### src/rtl/ft2232h_frame_packetizer.sv
// ft2232h_frame_packetizer
//
// Buffers DAQ sample frames in a small FIFO and serialises each complete
// frame into a byte packet for the FT2232H synchronous-FIFO writer:
//   SYNC0, SYNC1, SEQ, {sample MSB, sample LSB} x CHANNELS, CSUM
// CSUM is the mod-256 sum of SEQ and every sample byte. A frame is only
// admitted when the FIFO has room for a whole frame; otherwise the entire
// frame is dropped and counted, so the host never sees a partial frame.
//
// Ports
//   clk_i           60 MHz CLKOUT, rising edge
//   rst_i           synchronous active-high reset
//   sample_i        16-bit sample
//   sample_valid_i  sample_i valid this cycle (no backpressure)
//   sample_first_i  marks channel-0 sample of a frame
//   byte_o          packet byte to writer (registered)
//   byte_valid_o    byte_o valid (registered)
//   byte_ready_i    writer accepts byte this cycle
//   overflow_o      sticky: at least one frame dropped since reset
//   dropped_o       dropped-frame count, saturating
//   busy_o          packet in progress
//   fifo_count_o    FIFO occupancy in samples
module ft2232h_frame_packetizer #(
  parameter int         CHANNELS   = 8,
  parameter int         FIFO_DEPTH = 16,
  parameter logic [7:0] SYNC0      = 8'hA5,
  parameter logic [7:0] SYNC1      = 8'h5A
) (
  input  logic                          clk_i,
  input  logic                          rst_i,
  input  logic [15:0]                   sample_i,
  input  logic                          sample_valid_i,
  input  logic                          sample_first_i,
  output logic [7:0]                    byte_o,
  output logic                          byte_valid_o,
  input  logic                          byte_ready_i,
  output logic                          overflow_o,
  output logic [15:0]                   dropped_o,
  output logic                          busy_o,
  output logic [$clog2(FIFO_DEPTH):0]   fifo_count_o
);

  localparam int PTR_W = (FIFO_DEPTH > 1) ? $clog2(FIFO_DEPTH) : 1;
  localparam int CNT_W = $clog2(FIFO_DEPTH) + 1;
  localparam int CH_W  = $clog2(CHANNELS + 1);

  // Highest occupancy at which a whole new frame still fits.
  localparam logic [CNT_W-1:0] ADMIT_MAX = CNT_W'(FIFO_DEPTH - CHANNELS);
  localparam logic [CNT_W-1:0] FRAME_CNT = CNT_W'(CHANNELS);
  localparam logic [CNT_W-1:0] FULL_CNT  = CNT_W'(FIFO_DEPTH);
  localparam logic [CH_W-1:0]  CH_MAX    = CH_W'(CHANNELS);
  localparam logic [CH_W-1:0]  CH_LAST   = CH_W'(CHANNELS - 1);

  typedef enum logic [2:0] {
    ST_IDLE, ST_SYNC0, ST_SYNC1, ST_SEQ, ST_MSB, ST_LSB, ST_CSUM
  } state_e;

  function automatic logic [15:0] sat_inc16(input logic [15:0] v);
    return (v == 16'hFFFF) ? v : v + 16'd1;
  endfunction

  logic [15:0]      mem_q [2**PTR_W];
  logic [PTR_W-1:0] wr_ptr_q, wr_ptr_d, rd_ptr_q, rd_ptr_d;
  logic [CNT_W-1:0] count_q, count_d;
  logic             acc_q, acc_d;
  logic [CH_W-1:0]  frame_cnt_q, frame_cnt_d;
  logic             overflow_q, overflow_d;
  logic [15:0]      dropped_q, dropped_d;
  logic             push, pop, xfer;

  state_e           state_q, state_d;
  logic [CH_W-1:0]  smp_cnt_q, smp_cnt_d;
  logic [7:0]       seq_q, seq_d;
  logic [7:0]       csum_q, csum_d;
  logic [7:0]       byte_q, byte_d;
  logic             valid_q, valid_d;

  assign xfer = valid_q & byte_ready_i;
  assign pop  = (state_q == ST_LSB) & xfer;

  // Input admission: decision uses pre-pop occupancy.
  always_comb begin
    acc_d       = acc_q;
    frame_cnt_d = frame_cnt_q;
    overflow_d  = overflow_q;
    dropped_d   = dropped_q;
    push        = 1'b0;
    if (sample_valid_i) begin
      if (sample_first_i) begin
        if (count_q <= ADMIT_MAX) begin
          acc_d       = 1'b1;
          frame_cnt_d = CH_W'(1);
          push        = 1'b1;
        end else begin
          acc_d      = 1'b0;
          overflow_d = 1'b1;
          dropped_d  = sat_inc16(dropped_q);
        end
      end else if (acc_q && (frame_cnt_q < CH_MAX)) begin
        frame_cnt_d = frame_cnt_q + CH_W'(1);
        push        = 1'b1;
      end
    end
    // Defensive: a push into a full FIFO is discarded and flagged.
    if (push && (count_q == FULL_CNT)) begin
      push       = 1'b0;
      overflow_d = 1'b1;
    end
  end

  always_comb begin
    wr_ptr_d = push ? wr_ptr_q + PTR_W'(1) : wr_ptr_q;
    rd_ptr_d = pop  ? rd_ptr_q + PTR_W'(1) : rd_ptr_q;
    unique case ({push, pop})
      2'b10:   count_d = count_q + CNT_W'(1);
      2'b01:   count_d = count_q - CNT_W'(1);
      default: count_d = count_q;
    endcase
  end

  // FSM next state
  always_comb begin
    state_d   = state_q;
    smp_cnt_d = smp_cnt_q;
    unique case (state_q)
      ST_IDLE: begin
        smp_cnt_d = '0;
        if (count_q >= FRAME_CNT) state_d = ST_SYNC0;
      end
      ST_SYNC0: if (xfer) state_d = ST_SYNC1;
      ST_SYNC1: if (xfer) state_d = ST_SEQ;
      ST_SEQ:   if (xfer) state_d = ST_MSB;
      ST_MSB:   if (xfer) state_d = ST_LSB;
      ST_LSB: begin
        if (xfer) begin
          if (smp_cnt_q == CH_LAST) begin
            state_d = ST_CSUM;
          end else begin
            state_d   = ST_MSB;
            smp_cnt_d = smp_cnt_q + CH_W'(1);
          end
        end
      end
      ST_CSUM:  if (xfer) state_d = ST_IDLE;
      default:  state_d = ST_IDLE;
    endcase
  end

  // Checksum/sequence bookkeeping; the checksum restarts with SEQ.
  always_comb begin
    csum_d = csum_q;
    seq_d  = seq_q;
    if (xfer) begin
      unique case (state_q)
        ST_SEQ:         csum_d = byte_q;
        ST_MSB, ST_LSB: csum_d = csum_q + byte_q;
        ST_CSUM:        seq_d  = seq_q + 8'd1;
        default:        csum_d = csum_q;
      endcase
    end
  end

  // Output: byte register is loaded with the byte belonging to the next
  // state, so byte_o always matches state_q. A stalled byte is held.
  always_comb begin
    valid_d = (state_d != ST_IDLE);
    byte_d  = 8'h00;
    if (valid_q && !byte_ready_i) begin
      byte_d = byte_q;
    end else begin
      unique case (state_d)
        ST_SYNC0: byte_d = SYNC0;
        ST_SYNC1: byte_d = SYNC1;
        ST_SEQ:   byte_d = seq_q;
        ST_MSB:   byte_d = mem_q[rd_ptr_d][15:8];
        ST_LSB:   byte_d = mem_q[rd_ptr_d][7:0];
        ST_CSUM:  byte_d = csum_d;
        default:  byte_d = 8'h00;
      endcase
    end
  end

  // State register
  always_ff @(posedge clk_i) begin
    if (rst_i) begin
      state_q   <= ST_IDLE;
      smp_cnt_q <= '0;
    end else begin
      state_q   <= state_d;
      smp_cnt_q <= smp_cnt_d;
    end
  end

  // Control and output registers
  always_ff @(posedge clk_i) begin
    if (rst_i) begin
      wr_ptr_q    <= '0;
      rd_ptr_q    <= '0;
      count_q     <= '0;
      acc_q       <= 1'b0;
      frame_cnt_q <= '0;
      overflow_q  <= 1'b0;
      dropped_q   <= '0;
      seq_q       <= 8'h00;
      byte_q      <= 8'h00;
      valid_q     <= 1'b0;
    end else begin
      wr_ptr_q    <= wr_ptr_d;
      rd_ptr_q    <= rd_ptr_d;
      count_q     <= count_d;
      acc_q       <= acc_d;
      frame_cnt_q <= frame_cnt_d;
      overflow_q  <= overflow_d;
      dropped_q   <= dropped_d;
      seq_q       <= seq_d;
      byte_q      <= byte_d;
      valid_q     <= valid_d;
    end
  end

  // Data storage: contents are qualified by pointers and the FSM.
  always_ff @(posedge clk_i) begin
    if (push) mem_q[wr_ptr_q] <= sample_i;
    csum_q <= csum_d;
  end

  assign byte_o       = byte_q;
  assign byte_valid_o = valid_q;
  assign overflow_o   = overflow_q;
  assign dropped_o    = dropped_q;
  assign busy_o       = (state_q != ST_IDLE);
  assign fifo_count_o = count_q;

endmodule

### config.mk
export PLATFORM = ihp-sg13g2
export DESIGN_NAME = ft2232h_frame_packetizer
export DESIGN_NICKNAME = d
export VERILOG_FILES = /design/src/rtl/ft2232h_frame_packetizer.sv
export SDC_FILE = /design/constraint.sdc
export NUM_CORES = 1
export LEC_CHECK = 0
export BUFFER_PORTS_ARGS = -buffer_cell sg13g2_buf_2
export CORE_MARGIN = 20
export CORE_UTILIZATION = 30
export CTS_BUF_LIST = sg13g2_buf_8
export CTS_CLUSTER_SIZE = 5
export DETAILED_ROUTE_END_ITERATION = 7
export SLEW_MARGIN = 20
export SYNTH_ARGS = -nofsm -noshare
export SYNTH_HDL_FRONTEND = slang
export SYNTH_SLANG_ARGS = --single-unit
### constraint.sdc
create_clock -name clk_i -period 3.1 [get_ports clk_i]
set_clock_uncertainty 0.1 [all_clocks]
set_input_delay 0.62 -clock clk_i [delete_from_list [all_inputs] [get_ports clk_i]]
set_output_delay 0.62 -clock clk_i [all_outputs]
set_load 0.02 [all_outputs]
**Word-level counts from Yosys, hierarchy flattened**

Memories as Yosys holds them, arrays and structs flattened.
Cells that the tools add are included.

- Register bits after elaboration: 67
- Bits in writable memories: 256
- Input port bits: 21
- Memories kept: 1
- Output and inout port bits: 32

- $lt $le $gt $ge: 3
- Muxes and demuxes: 31
- Bitwise gates (word level): 4
- Equality and inequality tests: 21
- Add/sub/neg operators: 9
- Reduce and logical (&&, ||, !) cells: 19

Memory list:

| memory | depth | width | rd ports | clocked after Yosys merged registers in | wr ports | RTL line | text |
|---|---|---|---|---|---|---|---|
| mem_q | 16 | 16 | 1 | 0 | 1 | 62 | `logic [15:0] mem_q [2**PTR_W];` |

Operators by type and width:

| kind | number |
|---|---|
| $pmux 8 s6 | 1 |
| $mux 4 | 6 |
| $mux 3 | 7 |
| $pmux 3 s7 | 1 |
| $eq 3x3->1 const B | 6 |
| $add 16x1->16 const B | 1 |
| $add 4x1->4 const B | 4 |
| $eq 16x16->1 const B | 1 |
| $pmux 8 s2 | 1 |
| $eq 3x2->1 const B | 4 |
| $mux 1 | 11 |
| $pmux 5 s2 | 1 |
| $reduce_bool 2->1 | 5 |
| $reduce_and 3->1 | 3 |
| $add 8x1->8 const B | 1 |
| $add 8x8->8 | 1 |
| $mux 8 | 1 |
| $pmux 4 s2 | 1 |
| $eq 3x1->1 const B | 2 |
| $reduce_bool 3->1 | 2 |
| $add 5x1->5 const B | 1 |
| $eq 5x5->1 const B | 1 |
| $ge 5x4->1 const B | 1 |
| $le 5x4->1 const B | 1 |
| other kinds (16) | 23 |

**Longest topological paths before layout**

Gate-level depths: netlist of the first run.

- Depth after elaboration: 9
- Depth in mapped cells: 15
- Mapped depth without buffers: 8

**Least setup slack after synthesis of the first run**

Ideal clock, no wire load.

- Kind: input to register
- Start point: input port byte_ready_i
- End point: register byte_q[3] (netlist: byte_o[3])
- Setup slack: 0.920 ns
- Data arrival time: 1.956 ns
- Library setup time: 0.124 ns
- Cell stages on the path: 13
- Data required time: 2.876 ns
- Cells stage by stage: buf_4 > nand4_1 > buf_4 > o21ai_1 > buf_2 > and2_1 > buf_2 > buf_8 > mux2_1 > a221oi_1 > a221oi_1 > nor4_2 > a21oi_1

- Word-level cells in the longest chain between the ends: 5

RTL lines:

| item | RTL line | text |
|---|---|---|
| from (decl) | 36 | `input logic byte_ready_i,` |
| $and 1x1->1 | 78 | `assign xfer = valid_q & byte_ready_i;` |
| $and 1x1->1, or another cell as far along | 79 | `assign pop = (state_q == ST_LSB) & xfer;` |
| $mux 4 / $pmux 3 s7 (equally long branches) | 113, 125 |  |
| $mem_v2 16x16, or another cell as far along | n/a |  |
| $pmux 8 s6 | 171 | `unique case (state_d)` |
| to (signal assigned) | 216 | `byte_q <= byte_d;` |
| to (decl) | 75 | `logic [7:0] byte_q, byte_d;` |

Several ways; a longest one is shown, not always the timed one.
A chain may end at the register's enable or synchronous reset.

**Final worst setup path of the first run**

- Start point: register valid_q (netlist: byte_valid_o)
- End point: register byte_q[5] (netlist: byte_o[5])

- Word-level cells in the longest chain between the ends: 5

RTL lines:

| item | RTL line | text |
|---|---|---|
| from (decl) | 76 | `logic valid_q, valid_d;` |
| from (signal assigned) | 217 | `valid_q <= valid_d;` |
| $and 1x1->1 | 78 |  |
| $and 1x1->1, or another cell as far along | 79 |  |
| $mux 4 / $pmux 3 s7 (equally long branches) | 113, 125 |  |
| $mem_v2 16x16, or another cell as far along | n/a |  |
| $pmux 8 s6 | 171 |  |

Several ways; a longest one is shown, not always the timed one.

==> results of run 1 <==
[layer usage]
metal | track usage | vias to the layer above | part of all wire
Metal1 | - | 6347 | -
Metal2 | 0.151 | 5812 | 0.50
Metal3 | 0.108 | 355 | 0.46
Metal4 | 0.00253 | 8 | 0.038
Metal5 | 0 | - | 0.00068
[final cells by class]
cell class                 count  area share
clock buffer                  97      0.0647
clock inverter                 1    0.000205
inverter                      35     0.00539
multi-input combinational   1020       0.366
sequential                   323       0.447
tie                          323      0.0663
timing repair buffer         225      0.0501
[state kept, by name, indices dropped and copies added, names as in the netlist, 5 cells and up]
name / flops
byte_o: 8
csum_q: 8
dropped_o: 16
fifo_count_o: 5
mem_q: 256
seq_q: 8
[worst max-delay path: stages, from the launching register on]
cell,delay (ns)
sg13g2_dfrbpq_1,0.28
sg13g2_buf_1,0.20
sg13g2_and3_1,0.19
sg13g2_a21oi_1,0.13
sg13g2_nor2_1,0.33
sg13g2_buf_1,0.35
sg13g2_mux4_1,0.34
sg13g2_mux2_1,0.15
sg13g2_a221oi_1,0.25
sg13g2_a21oi_1,0.11
[cells in the mapped netlist, drive strengths merged, types with 25 or more instances]
library cell	n	area share
mux2	286	0.17
a21oi	68	0.020
inv	35	0.0061
mux4	25	0.031
a21o	35	0.014
dfrbpq	323	0.51
o21ai	87	0.025
nand3	56	0.016
nor2	103	0.024
a22oi	30	0.010
nand2	124	0.029
buf	197	0.072
a221oi	29	0.013
[worst max-delay path by stage]
stage	startpoint	end	slack, ns
2_1_floorplan	byte_ready_i	byte_o[3]	0.92
3_3_place_gp	byte_ready_i	byte_o[5]	0.38
3_5_place_dp	byte_ready_i	byte_o[2]	0.35
4_1_cts	byte_valid_o	byte_o[2]	0.56
5_1_grt	byte_valid_o	byte_o[2]	0.30
6_report	byte_valid_o	byte_o[5]	0.52
[kinds of logic after synthesis]
| family | after synthesis | synth area share |
|---|---|---|
| mux | 311 | 0.197 |
| flops | 323 | 0.507 |
| simple gates | 422 | 0.117 |
| compound gates | 249 | 0.0834 |
| other cells | 1 | 0.000233 |
| xor+xnor | 38 | 0.0177 |
| buf+inv | 232 | 0.0777 |
[power by group through the flow]
stage	registers [mW]	clock network [mW]	logic (mW)
global route	6.12	3.76	0.543
detailed placement	6.15	0	0.484
floorplan	6.11	0	0.403
global placement	6.14	0	0.477
CTS	6.10	3.58	0.489
finish	6.10	3.56	0.495
[per-stage QoR]
stage,total power [mW],util,instances
2_1_floorplan,6.51,-,1898
3_3_place_gp,6.62,0.323,1926
3_5_place_dp,6.64,0.323,1926
4_1_cts,10.2,0.346,2024
5_1_grt,10.4,0.346,2024
6_report,10.2,0.346,2024
==> impl_metrics.csv, run 1 <==
group,metric,value,unit
timing,drv_slew,0,
hold_path,hold_path_depth,2,
routing,detailroute.via_count,12522,
run,drv.max_cap_violation_count,0,
floorplan,die_area,0.131,sq mm
hold_path,min-delay-start,"overflow_o",
clock_tree,cts.sinks,323,
clock_tree,worstSkewPairLatency,0.34,ns
critical_path,timing_worst_setup_path_type,"reg -> reg",
synth,post_synth_instance_area,0.0312,sq mm
clock_tree,max_clock_buf_depth,3,
timing,unrepaired_setup_endpoints_after_global_routing,"false",
timing,maxSlewHeadroom,0.660,
power,net_switching_power_of_the_design,1.61,mW
cells_and_area,layout.cells.most_common_list,"sg13g2_dfrbpq_1, sg13g2_tiehi, sg13g2_mux2_1",
placement,io_buffer_count,52,
synth,syn_area_per_cell,19.8,sq um
hold_path,min_to,"overflow_o",
clock_tree,cts-root-buf,"sg13g2_buf_8",
placement,area_post_placement,0.0331,sq mm
critical_path,type_of_origin_of_the_critical_path,"register",
critical_path,flop2flop_setup_slack,0.52,ns
routing,routed_via_density,6.19,
power,vdd_drop_max,6.87,mV
cells_and_area,area.sequential,0.0158,sq mm
routing,routed-wl-metal3,30.4,mm
synth,ys_dominant_reg_cell,"sg13g2_dfrbpq_1",
placement,pre_cts_slack,0.354,ns
synth,ys_seq_area_frac,0.507,
floorplan,fp-row-count,84,
routing,drt_iter0_drc,724,
clock_tree,numCtsBuffers,82,
clock_tree,cts_setup_buffers,0,
critical_path,worst_r2r_endpoint,"byte_o[5]",
power,static-leakage-power,4370,nW
critical_path,r2r_start,"byte_valid_o",
synth,yosys_warnings,1,
clock_tree,clock_transition_at_path_regs,0.03,ns
timing,setup_tns,0,ns
run_status,failing_checks,"max-fanout violations",
critical_path,critPathMaxFanout,7,
clock_tree,cts_tree,"done",
timing,finalSetupViolations,0,
power,swShare,0.158,
critical_path,end_kind,"register",
routing,firstDrtPassIters,5,
floorplan,tap_cells,0,
critical_path,ff2ff_path_depth,9,
routing,metal2_length,32.9,mm
grt,grtUsageTotal,0.0645,
routing,metal4_wirelength,2.50,mm
power,internal_power,8.55,mW
grt,number_of_antenna_violations_at_the_first_check_in_global_routing,0,
timing,fin_crit_sh,0.833,
grt,first_global_vias,12942,
synth,synth.distinct_cells,37,
timing,layout_setup_ws,0.519,ns
cells_and_area,n_antenna_cell,0,
placement,detailedPlacementHpwl,50.6,mm
cells_and_area,nFillCells,6420,
clock_tree,cts_resized,0,
grt,grt.overflow.total,0,
timing,final.hold.worst_slack,0.184,ns
grt,grt_pass1_wl,97.9,mm
floorplan,io_pins,53,
cells_and_area,design.final.nets,2031,
placement,routabilityCongestion,0.503,
routing,detail_route.wirelength,65.9,mm
timing,fanout_violations,1,
power,power_frac_comb,0.049,
synth,netlist_instances,1576,
timing,period_minus_slack,2.58,ns
routing,wl_per_cell,32.6,um
run_status,run_status,"complete, but fails checks",
cells_and_area,multi_input_area,0.0129,sq mm
grt,largest_net_degree_at_the_start_of_global_routing,17,
clock_tree,htreeDepth,4,
power,p_per_area,287,mW/mm^2
timing,achievable-frequency,0.387,GHz
floorplan,core_area,0.102,sq mm
routing,drt.antenna.violating_nets,0,
synth,postSynthRegisterBits,323,
routing,drc,0,
timing,final_hold_viol_count,0,
cells_and_area,areaGrowthSynthToFinish,13.4,%
cells_and_area,final_layout_size_suffix_gt1_frac,0.0884,
critical_path,critical_path_arrival,2.68,ns
floorplan,dieWidth,363,um
cells_and_area,final_cell_area,0.0354,sq mm
power,pwr-share-seq,0.601,
hold_path,min-delay-path-class,"reg -> reg",
clock_tree,hold_buffer_count_at_cts,0,
floorplan,die_h,363,um
floorplan,initial_utilization,0.305,
power,p_clk_frac,0.350,
timing,worst-slew-pin-transition,0.853,ns
critical_path,worst-endpoint-required,3.20,ns
Note: power is estimated with default switching activity, not from simulation.
==> run 2: changes to the inputs <==
Clock period 3.1 ns to 2.7 ns, I/O delays scaled along.
==> run 2 against run 1 <==
Against the previous run: largest power group unchanged; sequential cell count stayed put; via count is 0.18% higher; the flow still finishes with violations (max-fanout violations); routed wire length is 2.5% higher; critical endpoint unchanged; core utilization is 0.15 points higher; global-route usage is 0.20 points higher.
==> impl_metrics.csv, run 2 (same netlist as run 1, synthesis figures left out) <==
group,metric,value,unit
run_status,run_status,"complete, but fails checks",
run_status,failing_checks,"max-fanout violations",
clock_tree,hold_buffer_count_at_cts,0,
timing,drv_slew,0,
cells_and_area,postLayoutCoreUtil,0.347,
cells_and_area,largest-register,"mem_q",
grt,largest_net_degree_at_the_start_of_global_routing,17,
clock_tree,cts.sinks,323,
timing,fanout_violations,1,
critical_path,worst-endpoint-required,2.82,ns
timing,period_minus_slack,2.32,ns
grt,number_of_antenna_violations_at_the_first_check_in_global_routing,0,
routing,metal4_wirelength,2.72,mm
grt,first_global_vias,13128,
clock_tree,cts_tree,"done",
clock_tree,worstSkewPairLatency,0.35,ns
timing,layout_setup_ws,0.378,ns
routing,metal2_length,33.2,mm
critical_path,cp_slowest_cell,"sg13g2_buf_2",
power,p_per_area,329,mW/mm^2
critical_path,critical_path_arrival,2.44,ns
timing,maxSlewHeadroom,0.803,
critical_path,r2r_start,"state_q[2]",
floorplan,die_h,363,um
critical_path,critical_path.startpoint,"state_q[2]",
cells_and_area,areaGrowthSynthToFinish,13.9,%
floorplan,tap_cells,0,
routing,detailroute.via_count,12545,
placement,area_post_placement,0.0332,sq mm
cells_and_area,layout.cells.non_filler,2032,
floorplan,die_area,0.131,sq mm
critical_path,critical_path.cell_chain,"nor2b_1 -> buf_1 -> buf_1 -> nand3_1 -> xnor2_1 -> buf_2 -> nor2_1 -> a221oi_1 -> a221oi_1 -> a221oi_1 -> a21oi_1",
clock_tree,clock_transition_at_path_regs,0.03,ns
power,static-leakage-power,4350,nW
timing,worst-slew-pin-transition,0.493,ns
routing,firstDrtPassIters,4,
timing,achievable-frequency,0.431,GHz
timing,final_hold_viol_count,0,
critical_path,end_kind,"register",
grt,grtUsageTotal,0.0665,
placement,pre_cts_slack,0.157,ns
cells_and_area,final_layout_size_suffix_gt1_frac,0.0915,
grt,grt_pass1_wl,100,mm
clock_tree,cts_resized,0,
placement,detailedPlacementHpwl,52.2,mm
placement,io_buffer_count,52,
timing,setup_tns,0,ns
floorplan,fp-row-count,84,
hold_path,min-delay-path-class,"reg -> reg",
grt,grt.overflow.total,0,
floorplan,io_pins,53,
cells_and_area,nFillCells,6473,
cells_and_area,number_of_flip_flops_under_the_largest_register_name,256,
clock_tree,max_clock_buf_depth,3,
floorplan,initial_utilization,0.305,
routing,routed-wl-metal3,31.5,mm
routing,wl_per_cell,33.3,um
floorplan,core_area,0.102,sq mm
hold_path,min-delay-start,"smp_cnt_q[2]",
timing,unrepaired_setup_endpoints_after_global_routing,"false",
placement,routabilityCongestion,0.502,
critical_path,critical-path-top-delay-family,"compound AO/OA/AOI/OAI gates",
placement,numPlacedInstances,1934,
critical_path,timing_worst_setup_path_type,"reg -> reg",
critical_path,cpMostUsedCell,"sg13g2_a221oi_1",
timing,final.hold.worst_slack,0.186,ns
critical_path,buffers_plus_inverters_on_the_worst_setup_path,3,
cells_and_area,final_cell_area,0.0355,sq mm
timing,finalSetupViolations,0,
cells_and_area,layout.cells.most_common_list,"sg13g2_dfrbpq_1, sg13g2_tiehi, sg13g2_mux2_1",
run,drv.max_cap_violation_count,0,
critical_path,type_of_origin_of_the_critical_path,"register",
timing,fin_crit_sh,0.860,
clock_tree,htreeDepth,4,
clock_tree,numCtsBuffers,82,
clock_tree,cts_setup_buffers,0,
cells_and_area,multi_input_area,0.0129,sq mm
routing,routed_via_density,6.17,
critical_path,cp_slowest_stage_delay,0.23,ns
critical_path,critPathMaxFanout,8,
clock_tree,cts-root-buf,"sg13g2_buf_8",
routing,top_layer_used,"Metal5",
routing,drc,0,
cells_and_area,area.sequential,0.0158,sq mm
routing,drt.antenna.violating_nets,0,
cells_and_area,design.final.nets,2039,
power,post-layout-total-power,11.7,mW
cells_and_area,n_antenna_cell,0,
power,vdd_drop_max,6.99,mV
floorplan,dieWidth,363,um
routing,detail_route.wirelength,67.6,mm
routing,drt_iter0_drc,751,
-- run 2: changes by cell type in the layout (fill, tap and decap cells not counted) --
cell          before  now
sg13g2_buf_1     154  155
sg13g2_buf_4       2    4
sg13g2_buf_8      97  102
-- run 2: power breakdown --
part	switching [mW]	total [mW]	internal, mW
sequential	0.120	7.01	6.89
clock	1.49	4.11	2.62
combinational	0.275	0.578	0.303
-- run 2: path summary, 6_finish.rpt --
kind,endpoint,slack (ns),cells past startpoint
min reg2reg,smp_cnt_q[2],0.19,2
min,smp_cnt_q[2],0.19,2
max reg2reg,byte_o[5],0.38,11
max,byte_o[5],0.38,11
-- run 2: area by class of cell --
cell class | instances | share of cell area
Sequential cell | 323 | 0.445
Tie cell | 323 | 0.0660
Timing Repair Buffer | 233 | 0.0542
Clock inverter | 1 | 0.000204
Multi-Input combinational cell | 1020 | 0.364
Clock buffer | 97 | 0.0644
Inverter | 35 | 0.00536
-- run 2: routing by layer --
layer	track usage	up-vias
Metal1	-	6363
Metal2	0.153	5807
Metal3	0.113	367
Metal4	0.00320	8
Metal5	0.000568	-
-- run 2: worst min-delay path, cell delays in order, from the launching register on --
cell,delay [ns]
sg13g2_dfrbpq_1,0.18
sg13g2_a21oi_1,0.05
sg13g2_nor2b_1,0.03
==> run 3: changes to the inputs <==
Settings changed: CORE_MARGIN 20 to 24.
==> run 3 against run 2 <==
Against the previous run: the flow still finishes with violations (max-fanout violations); final cell count increased by 0.25%; combinational power decreased by 1%; register-to-register slack got worse by 0.07 ns; routed wire length decreased by 0.89%; core utilization about the same; non-clock buffer count increased by 5; count of clock-buffer cells in the layout unchanged; clock power about the same; die area increased by 4.5%; largest cell class unchanged; highest routed layer unchanged.
==> impl_metrics.csv, run 3 (same netlist as run 1, synthesis figures left out) <==
group,metric,value,unit
run_status,run_status,"complete, but fails checks",
run_status,failing_checks,"max-fanout violations",
critical_path,end_kind,"register",
clock_tree,clock_transition_at_path_regs,0.03,ns
placement,routabilityCongestion,0.508,
placement,detailedPlacementHpwl,51.7,mm
clock_tree,max_clock_buf_depth,3,
floorplan,io_pins,53,
power,static-leakage-power,4350,nW
timing,worst-slew-pin-transition,0.465,ns
cells_and_area,postLayoutCoreUtil,0.347,
timing,maxSlewHeadroom,0.815,
critical_path,timing_worst_setup_path_type,"reg -> reg",
routing,wl_per_cell,32.9,um
floorplan,die_h,371,um
critical_path,type_of_origin_of_the_critical_path,"register",
timing,setup_tns,0,ns
floorplan,fp-row-count,84,
timing,unrepaired_setup_endpoints_after_global_routing,"false",
clock_tree,cts_tree,"done",
critical_path,flop2flop_setup_slack,0.31,ns
critical_path,timing.critical_path.depth,11,
cells_and_area,layout.cells.non_filler,2037,
routing,drc,0,
cells_and_area,largest-register,"mem_q",
critical_path,critical_path.cell_chain,"nand4_1 -> o21ai_1 -> buf_1 -> nand2_1 -> buf_2 -> buf_2 -> mux2_1 -> a22oi_1 -> nand4_1 -> nand3_1 -> a221oi_1",
routing,firstDrtPassIters,5,
cells_and_area,areaGrowthSynthToFinish,13.9,%
clock_tree,cts_setup_buffers,0,
grt,first_global_vias,13160,
grt,grt.overflow.total,0,
critical_path,critical_path_arrival,2.47,ns
critical_path,worst-endpoint-required,2.79,ns
timing,fin_crit_sh,0.884,
cells_and_area,layout.cells.most_common_list,"sg13g2_dfrbpq_1, sg13g2_tiehi, sg13g2_mux2_1",
grt,grtUsageTotal,0.0633,
grt,grt_pass1_wl,100,mm
cells_and_area,number_of_flip_flops_under_the_largest_register_name,256,
timing,period_minus_slack,2.39,ns
cells_and_area,final_layout_size_suffix_gt1_frac,0.0952,
clock_tree,cts-root-buf,"sg13g2_buf_8",
clock_tree,cts_resized,0,
clock_tree,htreeDepth,4,
cells_and_area,n_antenna_cell,0,
placement,numPlacedInstances,1939,
hold_path,min-delay-path-class,"reg -> reg",
floorplan,initial_utilization,0.305,
timing,drv_slew,0,
critical_path,cp_slowest_cell,"sg13g2_dfrbpq_1",
critical_path,buffers_plus_inverters_on_the_worst_setup_path,3,
grt,number_of_antenna_violations_at_the_first_check_in_global_routing,0,
clock_tree,cts.sinks,323,
routing,drt.antenna.violating_nets,0,
placement,io_buffer_count,52,
timing,final_hold_viol_count,0,
power,vdd_drop_max,5.48,mV
routing,drt_iter0_drc,825,
grt,largest_net_degree_at_the_start_of_global_routing,17,
timing,fanout_violations,1,
hold_path,hold_path_depth,2,
critical_path,critical-path-top-delay-family,"simple AND/OR/NAND/NOR gates",
power,p_per_area,330,mW/mm^2
cells_and_area,design.final.nets,2044,
floorplan,dieWidth,371,um
critical_path,cp_slowest_stage_delay,0.30,ns
routing,routed_via_density,6.23,
routing,detail_route.wirelength,67.0,mm
clock_tree,numCtsBuffers,82,
critical_path,ff2ff_path_depth,11,
floorplan,die_area,0.137,sq mm
timing,finalSetupViolations,0,
routing,detailroute.via_count,12688,
timing,achievable-frequency,0.419,GHz
critical_path,critPathMaxFanout,8,
run,drv.max_cap_violation_count,0,
floorplan,tap_cells,0,
clock_tree,hold_buffer_count_at_cts,0,
floorplan,core_area,0.102,sq mm
clock_tree,worstSkewPairLatency,0.35,ns
==> run 3: cell count changes in the layout (fill, tap and decap cells not counted), sizes merged <==
cell / delta
buf: +5
==> run 3: worst min-delay path: stages (launching register included) <==
cell	delay, ns
sg13g2_dfrbpq_1	0.18
sg13g2_a21oi_1	0.05
sg13g2_nor2_1	0.03
==> run 3: area by class of cell <==
type,instances,area (sq um)
clock inverters,1,7.26
flip-flops and latches,323,15800
multi-input cells,1020,12900
tie cells,323,2340
clock buffers,97,2290
inverters,35,191
repair buffers,238,1930
fillers,6453,66700
==> run 3: final timing paths <==
path	end	startpoint
setup reg to reg	byte_o[2]	byte_valid_o
hold reg to reg	overflow_o	overflow_o
hold / removal	overflow_o	overflow_o
setup / recovery	byte_o[2]	byte_valid_o
==> run 3: power by group <==
group          internal (mW)  switching, mW
registers               6.89          0.125
clock network           2.62           1.51
logic                  0.301          0.271
total                   9.82           1.90
==> run 3: stage by stage <==
step                      setup slack (ns)  instance area (sq um)  hold WS [ns]  total power, mW
after floorplan                      0.600                  33500         0.162             7.48
after global placement               0.161                  33200         0.175             7.61
after CTS                            0.365                  35500         0.194             11.7
after global routing                 0.132                  35500         0.211             12.0
final                                0.313                  35500         0.191             11.7
after detailed placement            0.0817                  33200         0.187             7.63
==> run 3: layer usage <==
layer | track usage | vias up | wire [um]
Metal5 | 0 | - | 37
Metal4 | 0.00215 | 5 | 2480
Metal3 | 0.106 | 372 | 30800
Metal2 | 0.149 | 5947 | 33700
Metal1 | - | 6364 | -
